==> config.mk <==
export PLATFORM = asap7
export DESIGN_NAME = mc_ctrl
export DESIGN_NICKNAME = d
export VERILOG_FILES = /design/src/rtl/mc_ctrl_pkg.sv /design/src/rtl/mc_decode.sv /design/src/rtl/mc_ctrl.sv
export SDC_FILE = /design/constraint.sdc
export NUM_CORES = 1
export LEC_CHECK = 0
export BUFFER_PORTS_ARGS = -buffer_cell BUFx2_ASAP7_75t_R
export CORE_MARGIN = 1.5
export CORE_UTILIZATION = 40
export CORNER = BC
export CTS_BUF_LIST = BUFx4_ASAP7_75t_R
export DETAILED_ROUTE_END_ITERATION = 8
export PLACE_DENSITY = 0.83
export SETUP_SLACK_MARGIN = 50.0
export SYNTH_ARGS = -nofsm -noshare
export SYNTH_HDL_FRONTEND = slang
export SYNTH_SLANG_ARGS = --single-unit
==> constraint.sdc <==
# times in ps, capacitances in fF
create_clock -name clk -period 250 [get_ports clk]
set_clock_uncertainty 15 [all_clocks]
set_input_delay 50 -clock clk [delete_from_list [all_inputs] [get_ports clk]]
set_output_delay 50 -clock clk [all_outputs]
set_load 1 [all_outputs]
==> src/rtl/mc_ctrl_pkg.sv <==
// Shared state encodings, MIPS opcode/funct constants and control code values
// for the multi-cycle controller.
package mc_ctrl_pkg;

    typedef enum logic [2:0] {
        ST_FETCH  = 3'd0,
        ST_DECODE = 3'd1,
        ST_EXEC   = 3'd2,
        ST_MEM    = 3'd3,
        ST_WB     = 3'd4
    } state_t;

    localparam logic [5:0] OP_RTYPE = 6'h00;
    localparam logic [5:0] OP_J     = 6'h02;
    localparam logic [5:0] OP_JAL   = 6'h03;
    localparam logic [5:0] OP_BEQ   = 6'h04;
    localparam logic [5:0] OP_ORI   = 6'h0D;
    localparam logic [5:0] OP_LUI   = 6'h0F;
    localparam logic [5:0] OP_LW    = 6'h23;
    localparam logic [5:0] OP_SW    = 6'h2B;

    localparam logic [5:0] FN_SLL = 6'h00;
    localparam logic [5:0] FN_JR  = 6'h08;
    localparam logic [5:0] FN_ADD = 6'h20;
    localparam logic [5:0] FN_SUB = 6'h22;

    localparam logic [2:0] NPC_PLUS4  = 3'd0;
    localparam logic [2:0] NPC_BRANCH = 3'd1;
    localparam logic [2:0] NPC_REG    = 3'd2;
    localparam logic [2:0] NPC_JUMP   = 3'd3;

    localparam logic [3:0] REGW_SRC_ALU = 4'd0;
    localparam logic [3:0] REGW_SRC_MEM = 4'd1;
    localparam logic [3:0] REGW_SRC_LUI = 4'd2;
    localparam logic [3:0] REGW_SRC_PC  = 4'd3;

    localparam logic [3:0] REGW_DST_RT  = 4'd0;
    localparam logic [3:0] REGW_DST_RD  = 4'd1;
    localparam logic [3:0] REGW_DST_R31 = 4'd2;

    localparam logic [2:0] ALU_ADD = 3'd0;
    localparam logic [2:0] ALU_SUB = 3'd1;
    localparam logic [2:0] ALU_OR  = 3'd2;
    localparam logic [2:0] ALU_SLL = 3'd3;
    localparam logic [2:0] ALU_LUI = 3'd4;

    localparam logic [2:0] ALUSRC_REG   = 3'd0;
    localparam logic [2:0] ALUSRC_IMM   = 3'd1;
    localparam logic [2:0] ALUSRC_SHAMT = 3'd2;

    localparam logic [2:0] EXT_SIGN  = 3'd0;
    localparam logic [2:0] EXT_ZERO  = 3'd1;
    localparam logic [2:0] EXT_UPPER = 3'd2;

endpackage

==> src/rtl/mc_decode.sv <==
// Purely combinational instruction decoder: instruction word to class flags
// and the static ALU / extend / write-back codes for that instruction.
module mc_decode
    import mc_ctrl_pkg::*;
(
    input  logic [31:0] instr,
    output logic        is_j,
    output logic        is_jal,
    output logic        is_jr,
    output logic        is_beq,
    output logic        is_lw,
    output logic        is_sw,
    output logic        is_alu,
    output logic [3:0]  wb_dst,
    output logic [3:0]  wb_src,
    output logic [2:0]  alu_op,
    output logic [2:0]  alu_src,
    output logic [2:0]  ext_op
);

    logic [5:0] opcode;
    logic [5:0] funct;
    logic       unused_fields;

    assign opcode        = instr[31:26];
    assign funct         = instr[5:0];
    // Register and immediate fields are routed by the datapath, not decoded here.
    assign unused_fields = ^instr[25:6];

    always_comb begin
        is_j    = 1'b0;
        is_jal  = 1'b0;
        is_jr   = 1'b0;
        is_beq  = 1'b0;
        is_lw   = 1'b0;
        is_sw   = 1'b0;
        is_alu  = 1'b0;
        wb_dst  = REGW_DST_RT;
        wb_src  = REGW_SRC_ALU;
        alu_op  = ALU_ADD;
        alu_src = ALUSRC_REG;
        ext_op  = EXT_SIGN;
        case (opcode)
            OP_RTYPE: begin
                case (funct)
                    FN_ADD: begin
                        is_alu = 1'b1;
                        wb_dst = REGW_DST_RD;
                    end
                    FN_SUB: begin
                        is_alu = 1'b1;
                        wb_dst = REGW_DST_RD;
                        alu_op = ALU_SUB;
                    end
                    FN_SLL: begin
                        is_alu  = 1'b1;
                        wb_dst  = REGW_DST_RD;
                        alu_op  = ALU_SLL;
                        alu_src = ALUSRC_SHAMT;
                    end
                    FN_JR:   is_jr = 1'b1;
                    default: ;
                endcase
            end
            OP_J:   is_j = 1'b1;
            OP_JAL: is_jal = 1'b1;
            OP_BEQ: begin
                is_beq = 1'b1;
                alu_op = ALU_SUB;
            end
            OP_ORI: begin
                is_alu  = 1'b1;
                alu_op  = ALU_OR;
                alu_src = ALUSRC_IMM;
                ext_op  = EXT_ZERO;
            end
            OP_LUI: begin
                is_alu  = 1'b1;
                alu_op  = ALU_LUI;
                alu_src = ALUSRC_IMM;
                ext_op  = EXT_UPPER;
                wb_src  = REGW_SRC_LUI;
            end
            OP_LW: begin
                is_lw   = 1'b1;
                alu_src = ALUSRC_IMM;
                wb_src  = REGW_SRC_MEM;
            end
            OP_SW: begin
                is_sw   = 1'b1;
                alu_src = ALUSRC_IMM;
            end
            default: ;
        endcase
    end

endmodule

==> src/rtl/mc_ctrl.sv <==
// Multi-cycle MIPS-subset controller: FETCH/DECODE/EXEC/MEM/WB FSM with
// combinational enables qualified by mem_ack and zero.
module mc_ctrl
    import mc_ctrl_pkg::*;
(
    input  logic        clk,
    input  logic        reset,
    input  logic [31:0] instr,
    input  logic        zero,
    input  logic        mem_ack,
    output logic        mem_req,
    output logic        mem_we,
    output logic        pc_we,
    output logic        ir_we,
    output logic        mdr_we,
    output logic        regw_enable,
    output logic [2:0]  nPC_sel,
    output logic [2:0]  alu_op,
    output logic [2:0]  alu_src,
    output logic [2:0]  ext_op,
    output logic [3:0]  regw_src,
    output logic [3:0]  regw_dst,
    output logic [2:0]  state,
    output logic        instr_done
);

    state_t     state_q, state_d;
    logic       dec_j, dec_jal, dec_jr, dec_beq, dec_lw, dec_sw, dec_alu;
    logic [3:0] dec_wb_dst, dec_wb_src;
    logic [2:0] dec_alu_op, dec_alu_src, dec_ext_op;

    mc_decode u_decode (
        .instr   (instr),
        .is_j    (dec_j),
        .is_jal  (dec_jal),
        .is_jr   (dec_jr),
        .is_beq  (dec_beq),
        .is_lw   (dec_lw),
        .is_sw   (dec_sw),
        .is_alu  (dec_alu),
        .wb_dst  (dec_wb_dst),
        .wb_src  (dec_wb_src),
        .alu_op  (dec_alu_op),
        .alu_src (dec_alu_src),
        .ext_op  (dec_ext_op)
    );

    always_comb begin
        state_d     = state_q;
        mem_req     = 1'b0;
        mem_we      = 1'b0;
        pc_we       = 1'b0;
        ir_we       = 1'b0;
        mdr_we      = 1'b0;
        regw_enable = 1'b0;
        instr_done  = 1'b0;
        nPC_sel     = NPC_PLUS4;
        regw_src    = REGW_SRC_ALU;
        regw_dst    = REGW_DST_RT;
        alu_op      = dec_alu_op;
        alu_src     = dec_alu_src;
        ext_op      = dec_ext_op;
        case (state_q)
            ST_FETCH: begin
                mem_req = 1'b1;
                if (mem_ack) begin
                    ir_we   = 1'b1;
                    pc_we   = 1'b1;
                    state_d = ST_DECODE;
                end
            end
            ST_DECODE: begin
                if (dec_j || dec_jal || dec_jr) begin
                    pc_we   = 1'b1;
                    nPC_sel = dec_jr ? NPC_REG : NPC_JUMP;
                end
                if (dec_jal) begin
                    regw_enable = 1'b1;
                    regw_dst    = REGW_DST_R31;
                    regw_src    = REGW_SRC_PC;
                end
                if (dec_beq || dec_lw || dec_sw || dec_alu) begin
                    state_d = ST_EXEC;
                end else begin
                    state_d    = ST_FETCH;
                    instr_done = 1'b1;
                end
            end
            ST_EXEC: begin
                if (dec_beq) begin
                    pc_we      = zero;
                    nPC_sel    = NPC_BRANCH;
                    state_d    = ST_FETCH;
                    instr_done = 1'b1;
                end else if (dec_lw || dec_sw) begin
                    state_d = ST_MEM;
                end else begin
                    state_d = ST_WB;
                end
            end
            ST_MEM: begin
                mem_req = 1'b1;
                mem_we  = dec_sw;
                if (mem_ack) begin
                    if (dec_lw) begin
                        mdr_we  = 1'b1;
                        state_d = ST_WB;
                    end else begin
                        state_d    = ST_FETCH;
                        instr_done = 1'b1;
                    end
                end
            end
            ST_WB: begin
                regw_enable = 1'b1;
                regw_dst    = dec_wb_dst;
                regw_src    = dec_wb_src;
                state_d     = ST_FETCH;
                instr_done  = 1'b1;
            end
            default: state_d = ST_FETCH;
        endcase
        // Reset gates the outputs directly so an in-flight request drops before any edge.
        if (reset) begin
            mem_req     = 1'b0;
            mem_we      = 1'b0;
            pc_we       = 1'b0;
            ir_we       = 1'b0;
            mdr_we      = 1'b0;
            regw_enable = 1'b0;
            instr_done  = 1'b0;
        end
    end

    always_ff @(posedge clk or posedge reset) begin
        if (reset) state_q <= ST_FETCH;
        else       state_q <= state_d;
    end

    assign state = state_q;

endmodule

### Word-level counts from Yosys, hierarchy flattened

Index checks and enable logic that the tools add are counted.
W data, S select, Z words.

* register bits after elaboration: 3
* output and inout bits: 30

* equal/unequal tests: 16
* multiplexer cells: 56
* reductions and logical operators: 14

Operators by type and width (count)
* $mux W1: 32
* $eq A6 B6 Y1 const B: 4
* $pmux W3 S4: 2
* $eq A6 B4 Y1 const B: 3
* $pmux W2 S2: 4
* $pmux W4 S2: 2
* $mux W3: 5
* $eq A6 B2 Y1 const B: 2
* $logic_not A6 Y1: 2
* $mux W2: 5
* $eq A3 B2 Y1 const B: 2
* $eq A6 B3 Y1 const B: 1
* $logic_or A1 B1 Y1: 6
* $pmux W3 S2: 1
* $mux W4: 1
* $ne A2 B2 Y1 const B: 2
* $pmux W1 S2: 2
* $pmux W1 S4: 1
* $reduce_or A2 Y1: 2
* $reduce_or A4 Y1: 1
* $eq A3 B1 Y1 const B: 1
* $eq A3 B3 Y1 const B: 1
* $logic_not A3 Y1: 1
* $pmux W1 S3: 1
* other kinds (2): 2

### Logic depth before layout (Yosys ltp)

Gate-level depths: netlist of the first run.

* depth in word-level cells: 8
* depth in mapped cells: 6

### Modules after synthesis

From an unflattened synthesis of the first run, not the netlist that was laid out.

* cell total of the unflattened synthesis: 98
* area, all modules: 9.462 um2

By module, submodules not included
* mc_ctrl: instances 1, cells an instance 52, area each 5.351 um2, sequential area each 1.137 um2
* mc_decode: instances 1, cells an instance 46, area each 4.112 um2, sequential area each 0.000 um2

### Least setup slack after synthesis of the first run

OpenSTA, ideal clock, no wires.

* path type: input port to output port
* start: input port instr[27]
* end: output port instr_done
* data arrival time: 177.5 ps
* path slack: 7.5 ps
* stages: 6
* buffers on the path: 1
* cells stage by stage: BUFx6f > OR4x1 > OR3x1 > OR3x1 > OA211x2 > OA21x2

* word-level cells in the longest chain between the ends: 8

Ends and longest elaborated chain
* start, declared: line mc_ctrl.sv:8 `input logic [31:0] instr,`
* branches (longest 6 deep; another with $eq A6 B4 Y1)
* $pmux W1 S4 (*): line mc_ctrl.sv:63 `case (state_q)`
* $mux W1 (*): line mc_ctrl.sv:124 `if (reset) begin`
* end, declared: line mc_ctrl.sv:24 `output logic instr_done`

Mark *: on every way between the ends.

### Worst setup path after layout of the first run

Same ends and word-level chain as after synthesis.

==> impl_metrics.env, run 1 <==
export IMPL_drt_iter0_markers=18
export IMPL_cts_tree="done"
export IMPL_numCtsBuffers=3
export IMPL_design_core_area_sq_um=21.56
export IMPL_ios=66
export IMPL_die_area_sq_um=60.23
export IMPL_failed_checks="negative setup slack"
export IMPL_syn_to_final_growth_pct=94.53
export IMPL_dp_cells=174
export IMPL_track_usage=0.06530
export IMPL_row_count=17
export IMPL_ant_nets=0
export IMPL_dpl_cell_area_sq_um=13.52
export IMPL_synth_area_per_cell_sq_um=0.09858
export IMPL_pre_cts_ws_ps=-6.994
export IMPL_layout_cells_non_filler=194
export IMPL_p_per_area_nw_per_um2=6649
export IMPL_ys_seq_area_frac=0.1254
export IMPL_path_class="primary input to output port"
export IMPL_initial_utilization=0.4206
export IMPL_r2r_start="state[0]$_DFFE_PP0P_"
export IMPL_crit_fanout=2
export IMPL_via_count=1134
export IMPL_start_kind="primary input"
export IMPL_largest_reg_flops=3
export IMPL_relSlewSlack=0.8400
export IMPL_finalInstanceArea_sq_um=17.64
export IMPL_reg2regPathDepth=4
export IMPL_gp_congestion=0.4996
export IMPL_outcome="complete, but fails checks"
export IMPL_htree_num_levels=1
export IMPL_p_leak_nw=13.71
export IMPL_overflow=0
export IMPL_clk_pin_slew_ps=8
export IMPL_setup_viol=1
export IMPL_firstDrtPassIters=4
export IMPL_maxCapViolCount=0
export IMPL_grt_max_degree=11
export IMPL_post_route_period_util=1.011
export IMPL_tns_ps=-2.750
export IMPL_synth_ff_type="DFFASRHQNx1"
export IMPL_fin_crit_ps=252.8
export IMPL_async_flop_share=1.000
export IMPL_timing_fmax_mhz=3956
export IMPL_n_antenna_cell=0
export IMPL_ys_warn_count=1
export IMPL_dp_hpwl_um=238.2
export IMPL_rsz0062_at_grt="true"
export IMPL_die_h_um=7.761
export IMPL_crit_start="instr[27]"
export IMPL_synth_seq_cells=3
export IMPL_clk_latency_ps=33
export IMPL_syn_area_sq_um=9.069
export IMPL_wire_per_inst_um=1.758
export IMPL_maxSlewViolCount=0
export IMPL_viasPerCell=5.845
export IMPL_drcViolationCount=0
export IMPL_vdd_drop_max_mv=3.707
export IMPL_grt_pass1_vias=1103
export IMPL_syn_inst=92
export IMPL_io_buffers=38
export IMPL_timing_hold_ws_ps=11.03
export IMPL_critPathCaptureType="output port"
export IMPL_hp_class="primary input to async pin"
export IMPL_synth_cell_types=24
export IMPL_clockBufferDepth=2
export IMPL_grt_pass1_wl_um=506
export IMPL_final_nets=197
export IMPL_cp_arrival_ps=188
export IMPL_worst_slew_pin_slew_ps=51.21
export IMPL_fin_ws_ps=-2.750
export IMPL_cts_sinks=3
export IMPL_wirelength_um=341
export IMPL_cts_root_buffer="BUFx4"
export IMPL_drive_gt1_frac=0.6500
export IMPL_die_w_um=7.761
export IMPL_required_ps=185
export IMPL_hold_violations=0
-- critical path, cell delays in order --
cell and delay (ps):
BUFx6f 10, OR4x1 29, OR3x1 21, OR3x1 21
OA211x2 26, OA21x2 17, BUFx3 12
-- metal layers --
| metal | global-route usage | vias to the layer above | wire length [um] |
|---|---|---|---|
| M7 | 0 | - | 0 |
| M6 | 0 | 0 | 0 |
| M5 | 0.02399 | 0 | 25 |
| M4 | 0.03262 | 34 | 35 |
| M3 | 0.1566 | 86 | 184 |
| M2 | 0.1005 | 568 | 95 |
| M1 | - | 446 | - |
-- worst paths after layout --
path	end	slack [ps]
max	instr_done	-3
min	state[1]$_DFFE_PP0P_	11
max reg2reg	state[1]$_DFFE_PP0P_	88
min reg2reg	state[1]$_DFFE_PP0P_	49
max in group asynchronous	state[0]$_DFFE_PP0P_	198
min in group clk	state[0]$_DFFE_PP0P_	30
-- what timing repair did --
item                       CTS  global route
gates resized for setup     53            17
setup buffers                8             8
setup endpoints to repair   20            20
hold endpoints to repair     0             0
hold buffers                 0             0
pin swaps                   18            12
gates cloned                 0             0
-- synth_stat cells (2+ instances only) --
| master | instances | area [sq um] |
|---|---|---|
| DFFASRHQNx1 | 3 | 1.137 |
| OA211x2 | 6 | 0.6998 |
| OAI21x1 | 2 | 0.2333 |
| AND5x1 | 5 | 0.5832 |
| OA21x2 | 4 | 0.4082 |
| AO21x1 | 6 | 0.5249 |
| AND4x1 | 4 | 0.4082 |
| AND2x2 | 6 | 0.5249 |
| XNOR2x2 | 2 | 0.3208 |
| NAND2x1 | 2 | 0.1750 |
| NOR2x1 | 4 | 0.3499 |
| INVx1 | 13 | 0.5686 |
| AND3x1 | 5 | 0.4374 |
| OR3x1 | 7 | 0.6124 |
| BUFx2 | 11 | 0.8019 |
| OR4x1 | 4 | 0.4082 |
-- placed cells by master (no fill, tap or decap), types with 2 or more instances in the layout --
cell         instances
AND2x2               4
AND2x4               2
AND3x1               3
AND4x1               3
AND5x1               3
AND5x2               2
AO21x1               6
BUFx12f              2
BUFx2               14
BUFx3               37
BUFx4                4
BUFx4f               2
BUFx6f              13
DFFASRHQNx1          3
INVx1                8
INVx2                3
INVx3                2
NOR2x1               3
OA211x2              6
OA21x2               4
OAI21x1              2
OR3x1                7
OR4x1                4
TIEHIx1              3
TIELOx1              7
XNOR2x2              2
-- kinds of logic after synthesis --
logic type | share of synthesized area
compound gates | 0.2412
simple gates | 0.4132
xor+xnor | 0.03537
flops | 0.1254
other cells | 0.009646
buf+inv | 0.1752
-- report_power, final --
part           internal, W  switching (W)   total, W
clock network    0.0000377      0.0000103  0.0000481
logic            0.0000320      0.0000246  0.0000566
registers        0.0000119    0.000000685  0.0000126
total            0.0000817      0.0000356   0.000117
-- stage by stage --
stage,utilization,power (W)
floorplan,-,0.00003815
global placement,0.6268,0.00005301
detailed placement,0.6268,0.00005364
CTS,0.7654,0.0001107
global route,0.8181,0.0001204
finish,0.8181,0.0001173
-- cell type report --
class                           count  area (sq um)
Fill cell                          93         3.922
Sequential cell                     3         1.137
Inverter                           14        0.7727
Clock buffer                        4        0.4082
Timing Repair Buffer               68         6.911
Multi-Input combinational cell     61         6.984
Tap cell                           34        0.9914
Tie cell                           10        0.4374
Power figures use the tool's default switching activity.
==> inputs of run 2 (changes only) <==
--- a/config.mk
+++ b/config.mk
@@ -6,7 +6,6 @@
 export NUM_CORES = 1
 export LEC_CHECK = 0
 export BUFFER_PORTS_ARGS = -buffer_cell BUFx2_ASAP7_75t_R
-export CORE_MARGIN = 1.5
 export CORE_UTILIZATION = 40
 export CORNER = BC
 export CTS_BUF_LIST = BUFx4_ASAP7_75t_R
==> impl_metrics.env, run 2 (synthesis gave the netlist of run 1 again) <==
export IMPL_outcome="complete, but fails checks"
export IMPL_failed_checks="negative setup slack"
export IMPL_via_count=1147
export IMPL_die_w_um=6.761
export IMPL_maxSlewViolCount=0
export IMPL_ios=66
export IMPL_design_core_area_sq_um=21.56
export IMPL_dpl_cell_area_sq_um=13.57
export IMPL_row_count=17
export IMPL_critPathCaptureType="output port"
export IMPL_initial_utilization=0.4206
export IMPL_vdd_drop_max_mv=3.254
export IMPL_overflow=0
export IMPL_crit_path_cell_trace="BUFx12f > OR4x1 > OR3x1 > OR3x1 > OA211x2 > OA21x2 > BUFx3"
export IMPL_largest_reg_flops=3
export IMPL_finalInstanceArea_sq_um=17.93
export IMPL_drive_gt1_frac=0.6460
export IMPL_clk_latency_ps=33
export IMPL_slowest_delay_ps=29
export IMPL_fin_crit_ps=253.8
export IMPL_dp_hpwl_um=219.3
export IMPL_timing_fmax_mhz=3941
export IMPL_setup_viol=2
export IMPL_clockBufferDepth=2
export IMPL_hold_violations=0
export IMPL_fin_util=0.8316
export IMPL_maxCapViolCount=0
export IMPL_n_antenna_cell=0
export IMPL_worst_slew_pin_slew_ps=52.40
export IMPL_io_buffers=38
export IMPL_post_route_period_util=1.015
export IMPL_track_usage=0.08178
export IMPL_holdBufCountCts=0
export IMPL_numCtsBuffers=3
export IMPL_path_class="primary input to output port"
export IMPL_cts_root_buffer="BUFx4"
export IMPL_htree_num_levels=1
export IMPL_crit_fanout=2
export IMPL_final_common_cell="BUFx3"
export IMPL_grt_max_degree=11
export IMPL_start_kind="primary input"
export IMPL_drcViolationCount=0
export IMPL_wire_per_inst_um=1.749
export IMPL_grt_pass1_wl_um=469
export IMPL_fin_ws_ps=-3.754
export IMPL_syn_to_final_growth_pct=97.74
export IMPL_cts_tree="done"
export IMPL_cpMostUsedCell="OR3x1"
export IMPL_viasPerCell=5.882
export IMPL_gp_congestion=0.4964
export IMPL_drt_iter0_markers=7
export IMPL_final_cell_mix="BUFx3, BUFx2, INVx1, BUFx6f"
export IMPL_p_per_area_nw_per_um2=6723
export IMPL_final_nets=198
export IMPL_die_area_sq_um=45.71
export IMPL_grt_pass1_vias=1089
export IMPL_die_h_um=6.761
export IMPL_rsz0062_at_grt="true"
export IMPL_dp_cells=174
export IMPL_layout_cells_non_filler=195
export IMPL_cp_arrival_ps=189
export IMPL_power_w=0.0001206
export IMPL_relSlewSlack=0.8363
export IMPL_clk_pin_slew_ps=8
export IMPL_required_ps=185
export IMPL_slowest_stage="OR4x1"
export IMPL_nFillCells=94
export IMPL_wirelength_um=341
export IMPL_firstDrtPassIters=3
export IMPL_tns_ps=-4.747
export IMPL_p_leak_nw=13.74
export IMPL_hp_class="primary input to async pin"
export IMPL_ant_nets=0
export IMPL_cts_sinks=3
[run 2: changes by cell type in the layout (fill, tap and decap cells not counted)]
cell     change
BUFx3        +6
BUFx6f       -4
BUFx12f      +2
BUFx2        -2
AND3x2       -1
AND3x4       +1
BUFx4f       -1
INVx1        +1
INVx2        -1
[run 2: layout make-up]
cell class,instances,area (sq um),area share
Clock buffer,4,0.4082,0.02276
Tie cell,10,0.4374,0.02439
Multi-Input combinational cell,61,7.086,0.3951
Timing Repair Buffer,69,7.115,0.3967
Tap cell,34,0.9914,0.05528
Inverter,14,0.7582,0.04228
Sequential cell,3,1.137,0.06341
[run 2: power breakdown]
group | internal [W] | switching, W | total (W)
clock network | 0.0000377 | 0.00000997 | 0.0000477
logic | 0.0000347 | 0.0000255 | 0.0000603
registers | 0.0000119 | 0.000000666 | 0.0000126
[run 2: what timing repair did]
action	in CTS	in global routing
setup buffers	13	4
resized for setup	53	14
hold endpoints to repair	0	0
pin swaps	22	14
setup endpoints to repair	20	20
[run 2: final timing paths]
| path | start | to | slack (ps) | cells after the start |
|---|---|---|---|---|
| setup / recovery | instr[31] | instr_done | -4 | 7 |
| hold / removal | reset | state[1]$_DFFE_PP0P_ | 12 | 2 |
| setup reg to reg | state[1]$_DFFE_PP0P_ | state[1]$_DFFE_PP0P_ | 75 | 5 |
| hold reg to reg | state[2]$_DFFE_PP0P_ | state[2]$_DFFE_PP0P_ | 53 | 3 |
| max in group asynchronous | reset | state[2]$_DFFE_PP0P_ | 198 | 2 |
| min in group clk | mem_ack | state[0]$_DFFE_PP0P_ | 29 | 3 |
[run 2: routing by layer]
| layer | up-vias | wire length [um] | GRT usage |
|---|---|---|---|
| M1 | 448 | - | - |
| M2 | 581 | 95 | 0.1299 |
| M3 | 89 | 189 | 0.1905 |
| M4 | 29 | 32 | 0.03561 |
| M5 | 0 | 23 | 0.03941 |
| M6 | 0 | 0 | 0 |
| M7 | - | 0 | 0 |
[run 2: through the flow]
| step | setup slack (ps) | hold WS (ps) |
|---|---|---|
| global placement | -5.294 | 38.10 |
| finish | -3.754 | 11.58 |
| global route | -6.976 | 12.49 |
| CTS | -3.845 | 11.09 |
| floorplan | 10.42 | 32.33 |
| detailed placement | -5.835 | 39.70 |
[run 2: worst max-delay path, delay by kind of cell]
kind	cells	cell delay (ps)
AOI/OAI and AO/OA	2	43
buffers and inverters	2	22
and+or+nand+nor	3	72
